$ cat config.mk
export PLATFORM = ihp-sg13g2
export DESIGN_NAME = serial_adder
export DESIGN_NICKNAME = d
export VERILOG_FILES = /design/src/rtl/arith_pkg.sv /design/src/rtl/full_adder.sv /design/src/rtl/serial_adder.sv
export SDC_FILE = /design/constraint.sdc
export NUM_CORES = 1
export LEC_CHECK = 0
export BUFFER_PORTS_ARGS = -buffer_cell sg13g2_buf_2
export CELL_PAD_IN_SITES_DETAIL_PLACEMENT = 1
export CELL_PAD_IN_SITES_GLOBAL_PLACEMENT = 2
export CORE_ASPECT_RATIO = 1.4
export CORE_MARGIN = 20
export CORE_UTILIZATION = 41
export DETAILED_ROUTE_END_ITERATION = 16
export GPL_TIMING_DRIVEN = 1
export HOLD_SLACK_MARGIN = 0.12
export PLACE_DENSITY = 0.95
export SYNTH_ARGS = -nofsm -noshare
export SYNTH_HDL_FRONTEND = slang
export SYNTH_SLANG_ARGS = --single-unit
$ cat constraint.sdc
create_clock -name clk -period 1.39 [get_ports clk]
set_input_delay 0.417 -clock clk [delete_from_list [all_inputs] [get_ports clk]]
set_output_delay 0.417 -clock clk [all_outputs]
set_load 0.005 [all_outputs]
$ cat src/rtl/arith_pkg.sv
// Shared arithmetic definitions for the bit-serial adder/subtractor family.
package arith_pkg;

  localparam int ARITH_W = 8;

  typedef enum logic [1:0] {
    ST_IDLE  = 2'd0,
    ST_SHIFT = 2'd1,
    ST_DONE  = 2'd2
  } state_t;

endpackage

$ cat src/rtl/full_adder.sv
// One-bit full adder cell; the addition dual of full_subtractor.
module full_adder (
  input  logic a,
  input  logic b,
  input  logic cin,
  output logic s,
  output logic cout
);

  assign s    = a ^ b ^ cin;
  assign cout = (a & b) | (cin & (a ^ b));

endmodule

$ cat src/rtl/serial_adder.sv
// Bit-serial WIDTH-bit adder with carry-in: one bit per clock, LSB first,
// through a single full-adder cell, with valid/ready handshakes on both sides.
module serial_adder
  import arith_pkg::*;
#(
  parameter int WIDTH = ARITH_W
) (
  input  logic             clk,
  input  logic             rst_n,
  input  logic             in_valid,
  output logic             in_ready,
  input  logic [WIDTH-1:0] a,
  input  logic [WIDTH-1:0] b,
  input  logic             cin,
  output logic             out_valid,
  input  logic             out_ready,
  output logic [WIDTH-1:0] sum,
  output logic             cout,
  output logic             ovf
);

  localparam int CNT_W = (WIDTH > 1) ? $clog2(WIDTH) : 1;
  localparam logic [CNT_W-1:0] CNT_MSB_M1 = CNT_W'(WIDTH - 2);
  localparam logic [CNT_W-1:0] CNT_LAST   = CNT_W'(WIDTH - 1);

  state_t           state_q, state_d;
  logic [CNT_W-1:0] cnt_q, cnt_d;
  logic [WIDTH-1:0] a_q, a_d;
  logic [WIDTH-1:0] b_q, b_d;
  logic [WIDTH-1:0] res_q, res_d;
  logic             carry_q, carry_d;
  logic             cmsb_q, cmsb_d;
  logic [WIDTH-1:0] sum_q, sum_d;
  logic             cout_q, cout_d;
  logic             ovf_q, ovf_d;

  logic fa_s;
  logic fa_c;

  full_adder u_fa (
    .a    (a_q[0]),
    .b    (b_q[0]),
    .cin  (carry_q),
    .s    (fa_s),
    .cout (fa_c)
  );

  always_ff @(posedge clk or negedge rst_n) begin
    if (!rst_n) begin
      state_q <= ST_IDLE;
      cnt_q   <= '0;
      a_q     <= '0;
      b_q     <= '0;
      res_q   <= '0;
      carry_q <= 1'b0;
      cmsb_q  <= 1'b0;
      sum_q   <= '0;
      cout_q  <= 1'b0;
      ovf_q   <= 1'b0;
    end else begin
      state_q <= state_d;
      cnt_q   <= cnt_d;
      a_q     <= a_d;
      b_q     <= b_d;
      res_q   <= res_d;
      carry_q <= carry_d;
      cmsb_q  <= cmsb_d;
      sum_q   <= sum_d;
      cout_q  <= cout_d;
      ovf_q   <= ovf_d;
    end
  end

  // in_valid is only looked at in IDLE, so an unknown value elsewhere cannot leak into state.
  always_comb begin
    state_d = state_q;
    cnt_d   = cnt_q;
    a_d     = a_q;
    b_d     = b_q;
    res_d   = res_q;
    carry_d = carry_q;
    cmsb_d  = cmsb_q;
    sum_d   = sum_q;
    cout_d  = cout_q;
    ovf_d   = ovf_q;

    case (state_q)
      ST_IDLE: begin
        if (in_valid) begin
          a_d     = a;
          b_d     = b;
          carry_d = cin;
          cnt_d   = '0;
          state_d = ST_SHIFT;
        end
      end
      ST_SHIFT: begin
        a_d     = a_q >> 1;
        b_d     = b_q >> 1;
        res_d   = {fa_s, res_q[WIDTH-1:1]};
        carry_d = fa_c;
        if (cnt_q == CNT_MSB_M1) begin
          cmsb_d = fa_c;
        end
        // Counter saturates at the last bit; the final edge commits the result.
        if (cnt_q == CNT_LAST) begin
          sum_d   = {fa_s, res_q[WIDTH-1:1]};
          cout_d  = fa_c;
          ovf_d   = cmsb_q ^ fa_c;
          state_d = ST_DONE;
        end else begin
          cnt_d = cnt_q + 1'b1;
        end
      end
      ST_DONE: begin
        if (out_ready) begin
          state_d = ST_IDLE;
        end
      end
      default: begin
        state_d = ST_IDLE;
      end
    endcase
  end

  assign in_ready  = (state_q == ST_IDLE);
  assign out_valid = (state_q == ST_DONE);
  assign sum       = sum_q;
  assign cout      = cout_q;
  assign ovf       = ovf_q;

endmodule
# Word level (Yosys, flattened, before mapping)
# Cells that the tools add are included.
# word_totals
register_bits	41
input_bits	21
output_inout_bits	12
word_cells	45
# classes
n_addsub	1
n_eq_ne	8
mux	13
n_bitwise	6
reduce_logical	7
# ops
operator	n
case mux 8 bit (2 select lines)	2
two-way mux 8 bit	2
== test 3 bit (second input constant)	2
two-way mux 2 bit	3
two-way mux 3 bit	2
!= test 2 bit (second input constant)	3
case mux 2 bit (3 select lines)	1
case mux 3 bit (2 select lines)	1
AND reduction 2 bit	3
AND reduction 3 bit	2
adder 3 x 1 -> 3 bit (second input constant)	1
XOR 1 bit	3
AND 1 bit	2
== test 2 x 1 -> 1 bit (second input constant)	1
== test 2 bit (second input constant)	1
logical NOT 2 bit	1
!= test 2 x 1 -> 1 bit (second input constant)	1
case mux 1 bit (2 select lines)	1
nonzero test 2 bit	1
two-way mux 1 bit	1
OR 1 bit	1

# Logic depth before layout (Yosys ltp)
# Gate-level depths: netlist of the first run.
# logic_depth
word_depth	4
mapped_depth	6
ltp_nobuf	4

# Cells and area by module
# From an unflattened synthesis of the first run, not the netlist that was laid out.
# unflattened
cells_unflattened	135
hier_area_um2	3334.8
# by_module_without_submodules
module	instances	cells_each	area_per_inst_um2	seq_area_each_um2
serial_adder	1	130	3282.2	1959.6
full_adder	1	5	52.6	0.0

# Worst setup path after synthesis of the first run
# No wires, ideal clock.
# synth_path
path_kind	input-to-reg
startpoint	in in_valid
endpoint	reg a_q[0]
setup_ps	128
arrival_ps	867
required_time_ps	1262
setup_slack_ps	394
stages	5
path_buffers	2
cell_sequence	o21ai_1 buf_1 buf_1 nand2_1 o21ai_1
# synth_between
elab_chain_len	2
# synth_rtl
element	line	text
from (decl)	serial_adder.sv:10	input logic in_valid,
!= test 2 bit (no line)	--	
AND reduction 2 bit (no line)	--	
to (signal assigned)	serial_adder.sv:52	a_q <= '0;
to (signal assigned)	serial_adder.sv:63	a_q <= a_d;
to (decl)	serial_adder.sv:28	logic [WIDTH-1:0] a_q, a_d;
# No other way between the ends.
# A chain may end at the register's enable or synchronous reset.

# Worst setup path after layout of the first run
# layout_path
startpoint	reg state_q[1]
endpoint	out out_valid
# layout_between
elab_chain_len	1
# layout_rtl
element	line	text
from (decl)	serial_adder.sv:26	state_t state_q, state_d;
from (signal assigned)	serial_adder.sv:61	state_q <= state_d;
== test 2 bit	serial_adder.sv:127	assign out_valid = (state_q == ST_DONE);
to (decl)	serial_adder.sv:15	output logic out_valid,
# No other way between the ends.

==> impl_metrics.prom, run 1 <==
# TYPE chip_impl_metric gauge
chip_impl_metric{name="number_of_maximum_capacitance_constraint_violations",unit=""} 0
chip_impl_metric{name="grt.overflow.total",unit=""} 0
chip_impl_metric{name="numCtsBuffers",unit=""} 9
chip_impl_metric{name="ctsResizeCount",unit=""} 0
chip_impl_metric{name="vdd.ir_drop.worst",unit="µV"} 16700
chip_impl_info{name="timing.critical_path.cells",value="inv_1 -> nor2_1 -> buf_2"} 1
chip_impl_metric{name="h-tree-depth",unit=""} 3
chip_impl_metric{name="cts_post_setup_buffers_inserted",unit=""} 0
chip_impl_metric{name="dp_hpwl",unit="µm"} 4560
chip_impl_metric{name="timing.final.max_slew_violations",unit=""} 0
chip_impl_metric{name="post_route_cells_drive_above_1_share",unit=""} 0.217
chip_impl_metric{name="worst_slew_margin_rel",unit=""} 0.916
chip_impl_info{name="tritoncts",value="built"} 1
chip_impl_metric{name="critPathMaxStageDelay",unit="ns"} 0.27
chip_impl_metric{name="worst-path-buf-inv",unit=""} 2
chip_impl_info{name="grt_setup_unrepaired",value="no"} 1
chip_impl_metric{name="fin_tns_setup",unit="ns"} 0
chip_impl_metric{name="post-layout-total-power",unit="mW"} 4.28
chip_impl_metric{name="grt_start_max_net_pins",unit=""} 9
chip_impl_metric{name="antenna_violations_before_repair",unit=""} 0
chip_impl_metric{name="worstPathArrival",unit="ns"} 0.81
chip_impl_info{name="synth_ff_type",value="dfrbpq_1"} 1
chip_impl_metric{name="detailroute.via_count",unit=""} 1304
chip_impl_metric{name="detailed_place.area",unit="mm²"} 0.00362
chip_impl_metric{name="wire_length_of_the_first_global_routing_pass",unit="µm"} 9390
chip_impl_metric{name="die_outline_area",unit="mm²"} 0.0168
chip_impl_metric{name="design.core.area",unit="mm²"} 0.00764
chip_impl_metric{name="worst_ep_required_time",unit="ns"} 0.97
chip_impl_metric{name="clkSlewWorstSetupHoldPaths",unit="ns"} 0.04
chip_impl_metric{name="fin_crit_sh",unit=""} 0.882
chip_impl_metric{name="placement.io_buffers",unit=""} 32
chip_impl_info{name="cp_top_family",value="flip-flops"} 1
chip_impl_metric{name="ys.warnings.count",unit=""} 1
chip_impl_metric{name="synth_top_area_share",unit=""} 0.602
chip_impl_metric{name="avgSynthCellArea",unit="µm²"} 19.3
chip_impl_metric{name="finalWeightedCongestion",unit=""} 0.501
chip_impl_metric{name="powerDensity",unit="mW/mm²"} 1140
chip_impl_info{name="hold_path.class",value="reg2reg"} 1
chip_impl_metric{name="max-clock-path-buffers",unit=""} 2
chip_impl_metric{name="syn-num-nets",unit=""} 190
chip_impl_metric{name="antenna_cells",unit=""} 0
chip_impl_metric{name="finClkSkew",unit="ns"} 0.00519
chip_impl_info{name="synthMostInstantiatedCell",value="dfrbpq_1"} 1
chip_impl_metric{name="yosys_register_bits",unit=""} 40
chip_impl_info{name="critical_path.endpoint_type",value="output port"} 1
chip_impl_metric{name="num_rows",unit=""} 27
chip_impl_metric{name="finalSetupViolCount",unit=""} 0
chip_impl_metric{name="routed_wire_length_per_instance",unit="µm"} 25.9
chip_impl_metric{name="initial_core_util",unit=""} 0.426
chip_impl_metric{name="ios",unit=""} 33
chip_impl_metric{name="placed_cells_incl_taps",unit=""} 212
chip_impl_metric{name="finish.cell_count_without_fillers",unit=""} 221
chip_impl_metric{name="place_worst_setup_slack",unit="ns"} 0.171
chip_impl_metric{name="layout_setup_ws",unit="ns"} 0.163
chip_impl_metric{name="die_w",unit="µm"} 115
chip_impl_metric{name="cts.hold.buffers_added",unit=""} 0
chip_impl_metric{name="post_synth_design_cell_area",unit="mm²"} 0.00326
chip_impl_metric{name="num_tapcells",unit=""} 0
chip_impl_metric{name="fraction_of_the_yosys_area_taken_by_sequential_cells",unit=""} 0.602
chip_impl_metric{name="final.min_clock_period",unit="ns"} 1.23
chip_impl_metric{name="areaGrowthSynthToFinish",unit="%"} 15.3
chip_impl_metric{name="syn-instance-count",unit=""} 169
chip_impl_info{name="synth.top_cells.by_area",value="dfrbpq_1 60%, mux2_1 9.5%, a21oi_1 5.6%, o21ai_1 5.3%, nand2_1 4.0%"} 1
chip_impl_info{name="crit_path_top_delay_cell",value="dfrbpq_1"} 1
chip_impl_metric{name="drt-total-wl",unit="µm"} 5720
chip_impl_metric{name="antenna_violating_nets_post_route",unit=""} 0
chip_impl_metric{name="grt_use_total",unit=""} 0.0505
chip_impl_metric{name="synth.distinct_cells",unit=""} 21
chip_impl_metric{name="ff_latch_area",unit="mm²"} 0.00196
chip_impl_info{name="yosys.area.top_type",value="dfrbpq_1"} 1
chip_impl_metric{name="worst-path-max-fanout",unit=""} 7
chip_impl_metric{name="final_cell_area",unit="mm²"} 0.00375
chip_impl_metric{name="power.leakage",unit="nW"} 243
chip_impl_metric{name="combined_area_of_the_multi_input_logic_cells",unit="mm²"} 0.00118
chip_impl_info{name="cts.root.buffer_cell",value="buf_4"} 1
chip_impl_metric{name="nFillCells",unit=""} 515
chip_impl_info{name="status",value="completed"} 1
chip_impl_metric{name="via_count_of_the_first_global_routing_pass",unit=""} 1472
chip_impl_info{name="path_class",value="reg2out"} 1
chip_impl_metric{name="drc",unit=""} 0
chip_impl_metric{name="detailedRoute.firstPassIterationCount",unit=""} 5
chip_impl_metric{name="clock_sink_count",unit=""} 40
chip_impl_metric{name="clk_latency",unit="ns"} 0.22
chip_impl_metric{name="number_of_max_fanout_violations_in_the_final_report",unit=""} 0
chip_impl_metric{name="dr.first_iter.drc_count",unit=""} 54
chip_impl_metric{name="layout.nets",unit=""} 244
chip_impl_metric{name="final_hold_violating_endpoints",unit=""} 0
chip_impl_info{name="startpoint_type_of_the_worst_setup_path",value="flip-flop"} 1
chip_impl_metric{name="worst-slew-pin-transition",unit="ns"} 0.211
chip_impl_metric{name="timing.fmax",unit="MHz"} 815
chip_impl_metric{name="drt-vias-per-instance",unit=""} 5.90
chip_impl_info{name="yosys-top-cells-count",value="40 x dfrbpq_1, 20 x a21oi_1, 19 x o21ai_1"} 1
chip_impl_metric{name="die_h",unit="µm"} 145
## stage by stage
step | utilization | hold slack [ns]
5_1_grt | 0.491 | 0.294
3_3_place_gp | 0.474 | 0.271
4_1_cts | 0.491 | 0.287
2_1_floorplan | - | 0.261
3_5_place_dp | 0.474 | 0.275
6_report | 0.491 | 0.284
## routing by layer
layer | GRT usage | vias to the layer above | wire, µm
Metal3 | 0.0770 | 8 | 2480
Metal4 | 0 | 0 | 14
Metal2 | 0.132 | 582 | 3230
Metal5 | 0 | - | 0
Metal1 | - | 714 | -
## worst paths after layout
path | start | end | slack, ns | cells after the start
hold reg to reg | b_q[1] | b_q[1] | 0.28 | 2
min in group asynchronous | rst_n | b_q[2] | 0.45 | 1
max in group asynchronous | rst_n | res_q[7] | 0.62 | 3
setup reg to reg | state_q[0] | a_q[5] | 0.22 | 6
hold / removal | b_q[1] | b_q[1] | 0.28 | 2
setup / recovery | state_q[1] | out_valid | 0.16 | 3
## registers in the layout, summed over array words and instances (netlist names)
signal / cells
cmsb_q: 1
cout: 1
carry_q: 1
a_q: 8
ovf: 1
b_q: 8
res_q: 7
cnt_q: 3
sum: 8
state_q: 2
## worst register-to-register path, stage delays in order, from the launching register on
cell and delay, ns:
dfrbpq_1 0.25, nor2b_2 0.17, buf_1 0.17, buf_1 0.19, and2_1 0.13, a21oi_1 0.04
o21ai_1 0.09
## cell usage in the layout, fill, tap and decap left out
cell,count
xnor2_1,3
or2_1,2
nand2_1,18
nand3_1,3
nor2_1,7
nor2b_2,1
a22oi_1,2
buf_1,14
o21ai_1,19
nand2b_1,2
dfrbpq_1,40
buf_4,10
nor2b_1,2
buf_2,37
mux2_1,17
and4_1,1
a21oi_1,20
inv_1,5
nand4_1,1
nor3_1,3
and2_1,14
## layout make-up
cell class,instances,area share
clock buffer,9,0.0348
inverter,5,0.00725
multi-input combinational,115,0.315
timing repair buffer,52,0.120
sequential,40,0.522
## report_power, final
group / switching (mW) / internal (mW) / total, mW
combinational: 0.594 / 0.651 / 1.25
sequential: 0.239 / 2.31 / 2.55
clock: 0.241 / 0.237 / 0.479
total: 1.07 / 3.20 / 4.28
## kinds of logic (layout without fill, tap and decap cells)
kind of cell	Yosys count	count (layout)	synth area share
buffers and inverters	14	66	0.0346
XOR/XNOR	3	3	0.0134
flip-flops	40	40	0.602
multiplexers	17	17	0.0948
AO/OA/AOI/OAI	41	41	0.115
AND/OR/NAND/NOR	54	54	0.140
Power figures use the tool's default switching activity.
==> run 2, diff against run 1 <==
==> constraint.sdc (replaced) <==
create_clock -name clk -period 1.39 [get_ports clk]
set_input_delay 0.0695 -clock clk [delete_from_list [all_inputs] [get_ports clk]]
set_output_delay 0.0695 -clock clk [all_outputs]
set_load 0.005 [all_outputs]
==> impl_metrics.prom, run 2 (synthesis results as in run 1) <==
# TYPE chip_impl_metric gauge
chip_impl_metric{name="design.core.area",unit="mm²"} 0.00764
chip_impl_metric{name="timing.fmax",unit="MHz"} 847
chip_impl_metric{name="fin_tns_setup",unit="ns"} 0
chip_impl_metric{name="h-tree-depth",unit=""} 3
chip_impl_info{name="highest_count_cells_in_the_layout_ignoring_fill_and_taps",value="40 x dfrbpq_1, 35 x buf_2, 20 x a21oi_1, 20 x dlygate4sd3_1, 19 x o21ai_1"} 1
chip_impl_info{name="cts.root.buffer_cell",value="buf_4"} 1
chip_impl_metric{name="finalCoreUtilization",unit=""} 0.533
chip_impl_info{name="tritoncts",value="built"} 1
chip_impl_metric{name="detailedRoute.firstPassIterationCount",unit=""} 3
chip_impl_metric{name="combined_area_of_the_multi_input_logic_cells",unit="mm²"} 0.00118
chip_impl_info{name="global_route.peak_usage_layer",value="Metal2"} 1
chip_impl_metric{name="fin_crit_sh",unit=""} 0.849
chip_impl_metric{name="grt_util_metal4",unit=""} 0
chip_impl_metric{name="final_hold_violating_endpoints",unit=""} 0
chip_impl_metric{name="worst_ep_required_time",unit="ns"} 1.48
chip_impl_metric{name="placed_cells_incl_taps",unit=""} 211
chip_impl_metric{name="net-switching-power",unit="mW"} 1.07
chip_impl_metric{name="detailed_place.area",unit="mm²"} 0.00362
chip_impl_metric{name="grt.overflow.total",unit=""} 0
chip_impl_metric{name="finish.cell_count_without_fillers",unit=""} 240
chip_impl_metric{name="placement.io_buffers",unit=""} 32
chip_impl_metric{name="num_rows",unit=""} 27
chip_impl_info{name="path_class",value="in2reg"} 1
chip_impl_metric{name="worst_slew_margin_rel",unit=""} 0.833
chip_impl_metric{name="timing.final.max_slew_violations",unit=""} 0
chip_impl_metric{name="cellInternalPower",unit="mW"} 3.25
chip_impl_metric{name="whs",unit="ns"} 0.282
chip_impl_metric{name="final_cell_area",unit="mm²"} 0.00408
chip_impl_metric{name="clkSlewWorstSetupHoldPaths",unit="ns"} 0.04
chip_impl_metric{name="drt-vias-per-instance",unit=""} 5.57
chip_impl_metric{name="ctsResizeCount",unit=""} 0
chip_impl_metric{name="nFillCells",unit=""} 494
chip_impl_info{name="hold_path.class",value="reg2reg"} 1
chip_impl_metric{name="power.leakage",unit="nW"} 229
chip_impl_metric{name="number_of_max_fanout_violations_in_the_final_report",unit=""} 0
chip_impl_metric{name="die_w",unit="µm"} 115
chip_impl_metric{name="share_seq_of_total_power",unit=""} 0.590
chip_impl_info{name="status",value="completed"} 1
chip_impl_metric{name="vdd.ir_drop.worst",unit="µV"} 9480
chip_impl_metric{name="drt-total-wl",unit="µm"} 5650
chip_impl_metric{name="ff_latch_area",unit="mm²"} 0.00196
chip_impl_metric{name="drc",unit=""} 0
chip_impl_metric{name="globalRoutemetal2Util",unit=""} 0.128
chip_impl_info{name="critical_path.endpoint_type",value="flip-flop"} 1
chip_impl_metric{name="areaGrowthSynthToFinish",unit="%"} 25.3
chip_impl_metric{name="post_route_cells_drive_above_1_share",unit=""} 0.192
chip_impl_metric{name="routed_wire_length_per_instance",unit="µm"} 23.6
chip_impl_metric{name="detailroute.via_count",unit=""} 1337
chip_impl_metric{name="antenna_cells",unit=""} 0
chip_impl_metric{name="finalSetupViolCount",unit=""} 0
chip_impl_metric{name="powerDensity",unit="mW/mm²"} 1060
chip_impl_metric{name="finalWeightedCongestion",unit=""} 0.502
chip_impl_metric{name="grt_start_max_net_pins",unit=""} 9
chip_impl_metric{name="final.min_clock_period",unit="ns"} 1.18
chip_impl_metric{name="number_of_maximum_capacitance_constraint_violations",unit=""} 0
chip_impl_metric{name="layout.nets",unit=""} 263
chip_impl_metric{name="worst-slew-pin-transition",unit="ns"} 0.418
chip_impl_metric{name="dp_hpwl",unit="µm"} 4280
chip_impl_metric{name="finClkSkew",unit="ns"} 0.00497
chip_impl_metric{name="antenna_violating_nets_post_route",unit=""} 0
chip_impl_metric{name="clk_latency",unit="ns"} 0.22
chip_impl_metric{name="dr.first_iter.drc_count",unit=""} 66
chip_impl_metric{name="worst-path-max-fanout",unit=""} 7
chip_impl_metric{name="clkPwrFrac",unit=""} 0.109
chip_impl_metric{name="max-clock-path-buffers",unit=""} 2
chip_impl_info{name="mostFrequentLayoutCell",value="dfrbpq_1"} 1
chip_impl_metric{name="pwr-share-comb",unit=""} 0.301
chip_impl_metric{name="initial_core_util",unit=""} 0.426
chip_impl_metric{name="worstPathArrival",unit="ns"} 1.27
chip_impl_metric{name="switching_power_share_of_the_total",unit=""} 0.248
chip_impl_metric{name="die_h",unit="µm"} 145
chip_impl_metric{name="antenna_violations_before_repair",unit=""} 0
chip_impl_metric{name="clock_sink_count",unit=""} 40
chip_impl_metric{name="num_tapcells",unit=""} 0
chip_impl_metric{name="grtUsagemetal3",unit=""} 0.0774
chip_impl_metric{name="numCtsBuffers",unit=""} 9
chip_impl_info{name="startpoint_type_of_the_worst_setup_path",value="input pin"} 1
chip_impl_info{name="grt_setup_unrepaired",value="no"} 1
chip_impl_metric{name="grt_use_total",unit=""} 0.0498
chip_impl_metric{name="ios",unit=""} 33
chip_impl_metric{name="die_outline_area",unit="mm²"} 0.0168
chip_impl_metric{name="wire_length_of_the_first_global_routing_pass",unit="µm"} 9220
chip_impl_metric{name="via_count_of_the_first_global_routing_pass",unit=""} 1497
[run 2: cell types whose count changed in the layout (fill, tap and decap cells not counted), sizes merged]
| cell | before | now |
|---|---|---|
| buf | 61 | 60 |
| dlygate4sd3 | 0 | 20 |
[run 2: final timing paths]
| check | from | endpoint | slack (ns) | cells past startpoint |
|---|---|---|---|---|
| setup / recovery | in_valid | a_q[6] | 0.21 | 7 |
| hold / removal | a_q[4] | a_q[4] | 0.28 | 2 |
| setup reg to reg | state_q[1] | a_q[6] | 0.22 | 6 |
| hold reg to reg | a_q[4] | a_q[4] | 0.28 | 2 |
| max in group asynchronous | rst_n | sum[3] | 0.49 | 4 |
| min in group asynchronous | rst_n | b_q[2] | 0.45 | 2 |
[run 2: worst max-delay path, stage by stage]
cell and delay (ns):
dlygate4sd3_1 0.36, buf_2 0.09, o21ai_1 0.34, buf_8 0.18
buf_1 0.11, nand2_1 0.07, o21ai_1 0.04
[run 2: through the flow]
step           total power [mW]  worst slack [ns]
2_1_floorplan              3.40             0.459
3_3_place_gp               3.79             0.245
3_5_place_dp               3.85             0.237
4_1_cts                    4.37             0.208
5_1_grt                    4.58            0.0682
6_report                   4.32             0.209
[run 2: power groups by stage]
stage               clock (mW)  sequential (mW)  combinational (mW)
global route             0.535             2.60                1.45
finish                   0.473             2.55                1.30
CTS                      0.495             2.56                1.32
detailed placement           0             2.57                1.28
global placement             0             2.56                1.23
floorplan                    0             2.50               0.907
[run 2: routing by layer]
metal | part of all wire | wire length [µm]
Metal2 | 0.56 | 3190
Metal3 | 0.43 | 2450
Metal4 | 0.0028 | 16
Metal5 | 0 | 0
[run 2: layout make-up]
cell class	instances	share of cell area
inverter	5	0.00668
clock buffer	9	0.0320
sequential	40	0.481
multi-input combinational	115	0.290
timing repair buffer	71	0.190
[run 2: timing repair]
| action | CTS | global route |
|---|---|---|
| hold buffers | 20 | 0 |
| setup endpoints to repair | 0 | 0 |
| setup buffers | 0 | 0 |
| endpoints found under the hold margin | 24 | 0 |
==> run 3, diff against run 2 <==
--- a/config.mk
+++ b/config.mk
@@ -10,11 +10,11 @@
 export CELL_PAD_IN_SITES_GLOBAL_PLACEMENT = 2
 export CORE_ASPECT_RATIO = 1.4
 export CORE_MARGIN = 20
-export CORE_UTILIZATION = 41
+export CORE_UTILIZATION = 38
 export DETAILED_ROUTE_END_ITERATION = 16
 export GPL_TIMING_DRIVEN = 1
 export HOLD_SLACK_MARGIN = 0.12
-export PLACE_DENSITY = 0.95
+export PLACE_DENSITY = 0.9
 export SYNTH_ARGS = -nofsm -noshare
 export SYNTH_HDL_FRONTEND = slang
 export SYNTH_SLANG_ARGS = --single-unit
==> constraint.sdc (replaced) <==
create_clock -name clk -period 1.1 [get_ports clk]
set_input_delay 0.055 -clock clk [delete_from_list [all_inputs] [get_ports clk]]
set_output_delay 0.055 -clock clk [all_outputs]
set_load 0.005 [all_outputs]
==> impl_metrics.prom, run 3 (synthesis results as in run 1) <==
# TYPE chip_impl_metric gauge
chip_impl_info{name="status",value="completed"} 1
chip_impl_metric{name="ios",unit=""} 33
chip_impl_metric{name="worst_ep_required_time",unit="ns"} 1.21
chip_impl_metric{name="final_hold_violating_endpoints",unit=""} 0
chip_impl_metric{name="post-layout-total-power",unit="mW"} 5.58
chip_impl_metric{name="via_count_of_the_first_global_routing_pass",unit=""} 1494
chip_impl_metric{name="worst-path-max-fanout",unit=""} 8
chip_impl_metric{name="final_cell_area",unit="mm²"} 0.00416
chip_impl_info{name="mostFrequentLayoutCell",value="dfrbpq_1"} 1
chip_impl_metric{name="finalCoreUtilization",unit=""} 0.505
chip_impl_metric{name="routed_wire_length_per_instance",unit="µm"} 25.1
chip_impl_metric{name="clkSlewWorstSetupHoldPaths",unit="ns"} 0.04
chip_impl_metric{name="powerDensity",unit="mW/mm²"} 1340
chip_impl_metric{name="finalWeightedCongestion",unit=""} 0.508
chip_impl_metric{name="max-clock-path-buffers",unit=""} 2
chip_impl_metric{name="number_of_maximum_capacitance_constraint_violations",unit=""} 0
chip_impl_info{name="critical_path.endpoint_type",value="flip-flop"} 1
chip_impl_metric{name="die_w",unit="µm"} 118
chip_impl_metric{name="antenna_violating_nets_post_route",unit=""} 0
chip_impl_metric{name="fin_crit_sh",unit=""} 0.901
chip_impl_metric{name="die_h",unit="µm"} 150
chip_impl_metric{name="grt_use_total",unit=""} 0.0523
chip_impl_metric{name="clock_sink_count",unit=""} 40
chip_impl_metric{name="ctsResizeCount",unit=""} 0
chip_impl_metric{name="grt.overflow.total",unit=""} 0
chip_impl_metric{name="grt_start_max_net_pins",unit=""} 9
chip_impl_metric{name="detailroute.via_count",unit=""} 1387
chip_impl_metric{name="drt-vias-per-instance",unit=""} 5.57
chip_impl_metric{name="finalSetupViolCount",unit=""} 0
chip_impl_info{name="cts.root.buffer_cell",value="buf_4"} 1
chip_impl_info{name="grt_setup_unrepaired",value="no"} 1
chip_impl_info{name="startpoint_type_of_the_worst_setup_path",value="flip-flop"} 1
chip_impl_metric{name="pwr-share-comb",unit=""} 0.315
chip_impl_metric{name="timing.final.max_slew_violations",unit=""} 0
chip_impl_metric{name="net-switching-power",unit="mW"} 1.41
chip_impl_metric{name="critPathMaxStageDelay",unit="ns"} 0.20
chip_impl_metric{name="dr.first_iter.drc_count",unit=""} 73
chip_impl_metric{name="finClkSkew",unit="ns"} 0.00541
chip_impl_info{name="crit_path_top_delay_cell",value="dfrbpq_1"} 1
chip_impl_metric{name="drc",unit=""} 0
chip_impl_metric{name="vdd.ir_drop.worst",unit="µV"} 9610
chip_impl_metric{name="wire_length_of_the_first_global_routing_pass",unit="µm"} 9770
chip_impl_metric{name="switching_power_share_of_the_total",unit=""} 0.252
chip_impl_metric{name="detailedRoute.firstPassIterationCount",unit=""} 4
chip_impl_metric{name="number_of_max_fanout_violations_in_the_final_report",unit=""} 0
chip_impl_metric{name="num_tapcells",unit=""} 0
chip_impl_metric{name="layout.nets",unit=""} 272
chip_impl_metric{name="h-tree-depth",unit=""} 3
chip_impl_info{name="tritoncts",value="built"} 1
chip_impl_metric{name="detailed_place.area",unit="mm²"} 0.00366
chip_impl_metric{name="numCtsBuffers",unit=""} 9
chip_impl_metric{name="worst-slew-pin-transition",unit="ns"} 0.231
chip_impl_metric{name="areaGrowthSynthToFinish",unit="%"} 27.8
chip_impl_info{name="path_class",value="reg2reg"} 1
chip_impl_metric{name="fin_tns_setup",unit="ns"} 0
chip_impl_metric{name="design.core.area",unit="mm²"} 0.00823
chip_impl_info{name="timing.critical_path.cells",value="nor2b_2 -> and4_1 -> buf_2 -> mux2_1"} 1
chip_impl_metric{name="power.leakage",unit="nW"} 260
chip_impl_metric{name="num_rows",unit=""} 28
chip_impl_metric{name="cellInternalPower",unit="mW"} 4.17
chip_impl_metric{name="antenna_cells",unit=""} 0
chip_impl_info{name="highest_count_cells_in_the_layout_ignoring_fill_and_taps",value="40 x dfrbpq_1, 35 x buf_2, 22 x buf_1"} 1
chip_impl_metric{name="timing.fmax",unit="MHz"} 1010
chip_impl_metric{name="clkPwrFrac",unit=""} 0.108
chip_impl_metric{name="final.min_clock_period",unit="ns"} 0.991
chip_impl_metric{name="die_outline_area",unit="mm²"} 0.0177
chip_impl_metric{name="worstPathArrival",unit="ns"} 1.10
chip_impl_metric{name="post_route_cells_drive_above_1_share",unit=""} 0.189
chip_impl_metric{name="placement.io_buffers",unit=""} 32
chip_impl_metric{name="share_seq_of_total_power",unit=""} 0.576
chip_impl_metric{name="worst_slew_margin_rel",unit=""} 0.908
chip_impl_metric{name="antenna_violations_before_repair",unit=""} 0
chip_impl_metric{name="clk_latency",unit="ns"} 0.23
chip_impl_info{name="hold_path.class",value="in2reg"} 1
chip_impl_metric{name="dp_hpwl",unit="µm"} 4550
chip_impl_metric{name="drt-total-wl",unit="µm"} 6260
chip_impl_metric{name="initial_core_util",unit=""} 0.396
## run 3: cell types whose count changed in the layout (fill, tap and decap cells not counted)
cell and change:
buf_1 +7, buf_4 +1, dlygate4sd3_1 +1
## run 3: what timing repair did
action / CTS / global route
endpoints found under the setup margin: 0 / 8
hold buffers: 21 / 0
setup buffers: 0 / 3
endpoints found under the hold margin: 22 / 0
## run 3: path summary, 6_finish.rpt
path	from	endpoint	slack, ns	cells past startpoint
min in group asynchronous	rst_n	b_q[1]	0.43	2
min reg2reg	a_q[5]	a_q[5]	0.29	2
min	in_valid	a_q[5]	0.22	4
max in group asynchronous	rst_n	b_q[7]	0.37	3
max reg2reg	state_q[0]	cout	0.11	4
max	state_q[0]	cout	0.11	4
## run 3: final cells by class
cell class                 count  area [µm²]
multi-input combinational    115        1180
sequential                    40        1960
clock buffer                   9         131
timing repair buffer          80         858
inverter                       5        27.2
fill                         544        4070
## run 3: power groups by stage
stage	registers (mW)	clock network [mW]	logic [mW]
after floorplan	3.16	0	1.15
after global placement	3.23	0	1.65
after detailed placement	3.25	0	1.69
after CTS	3.23	0.625	1.75
after global routing	3.27	0.672	1.95
final	3.21	0.605	1.76
## run 3: worst max-delay path: cells and delay by family (launching register included)
| kind | cells | cell delay [ns] |
|---|---|---|
| simple gates | 2 | 0.34 |
| mux | 1 | 0.18 |
| buf+inv | 1 | 0.14 |
| flops | 1 | 0.20 |
## run 3: per-stage QoR
| step | instances | setup WS (ns) | hold WS [ns] |
|---|---|---|---|
| finish | 249 | 0.109 | 0.223 |
| floorplan | 169 | 0.169 | 0.152 |
| detailed placement | 216 | 0.0576 | 0.246 |
| global route | 249 | 0.00775 | 0.235 |
| CTS | 246 | 0.0423 | 0.275 |
| global placement | 216 | 0.0855 | 0.247 |
## run 3: metal layers
layer | wire (µm) | up-vias | GRT usage
Metal1 | - | 770 | -
Metal3 | 2530 | 9 | 0.0721
Metal4 | 39 | 0 | 0
Metal5 | 0 | - | 0
Metal2 | 3700 | 608 | 0.148
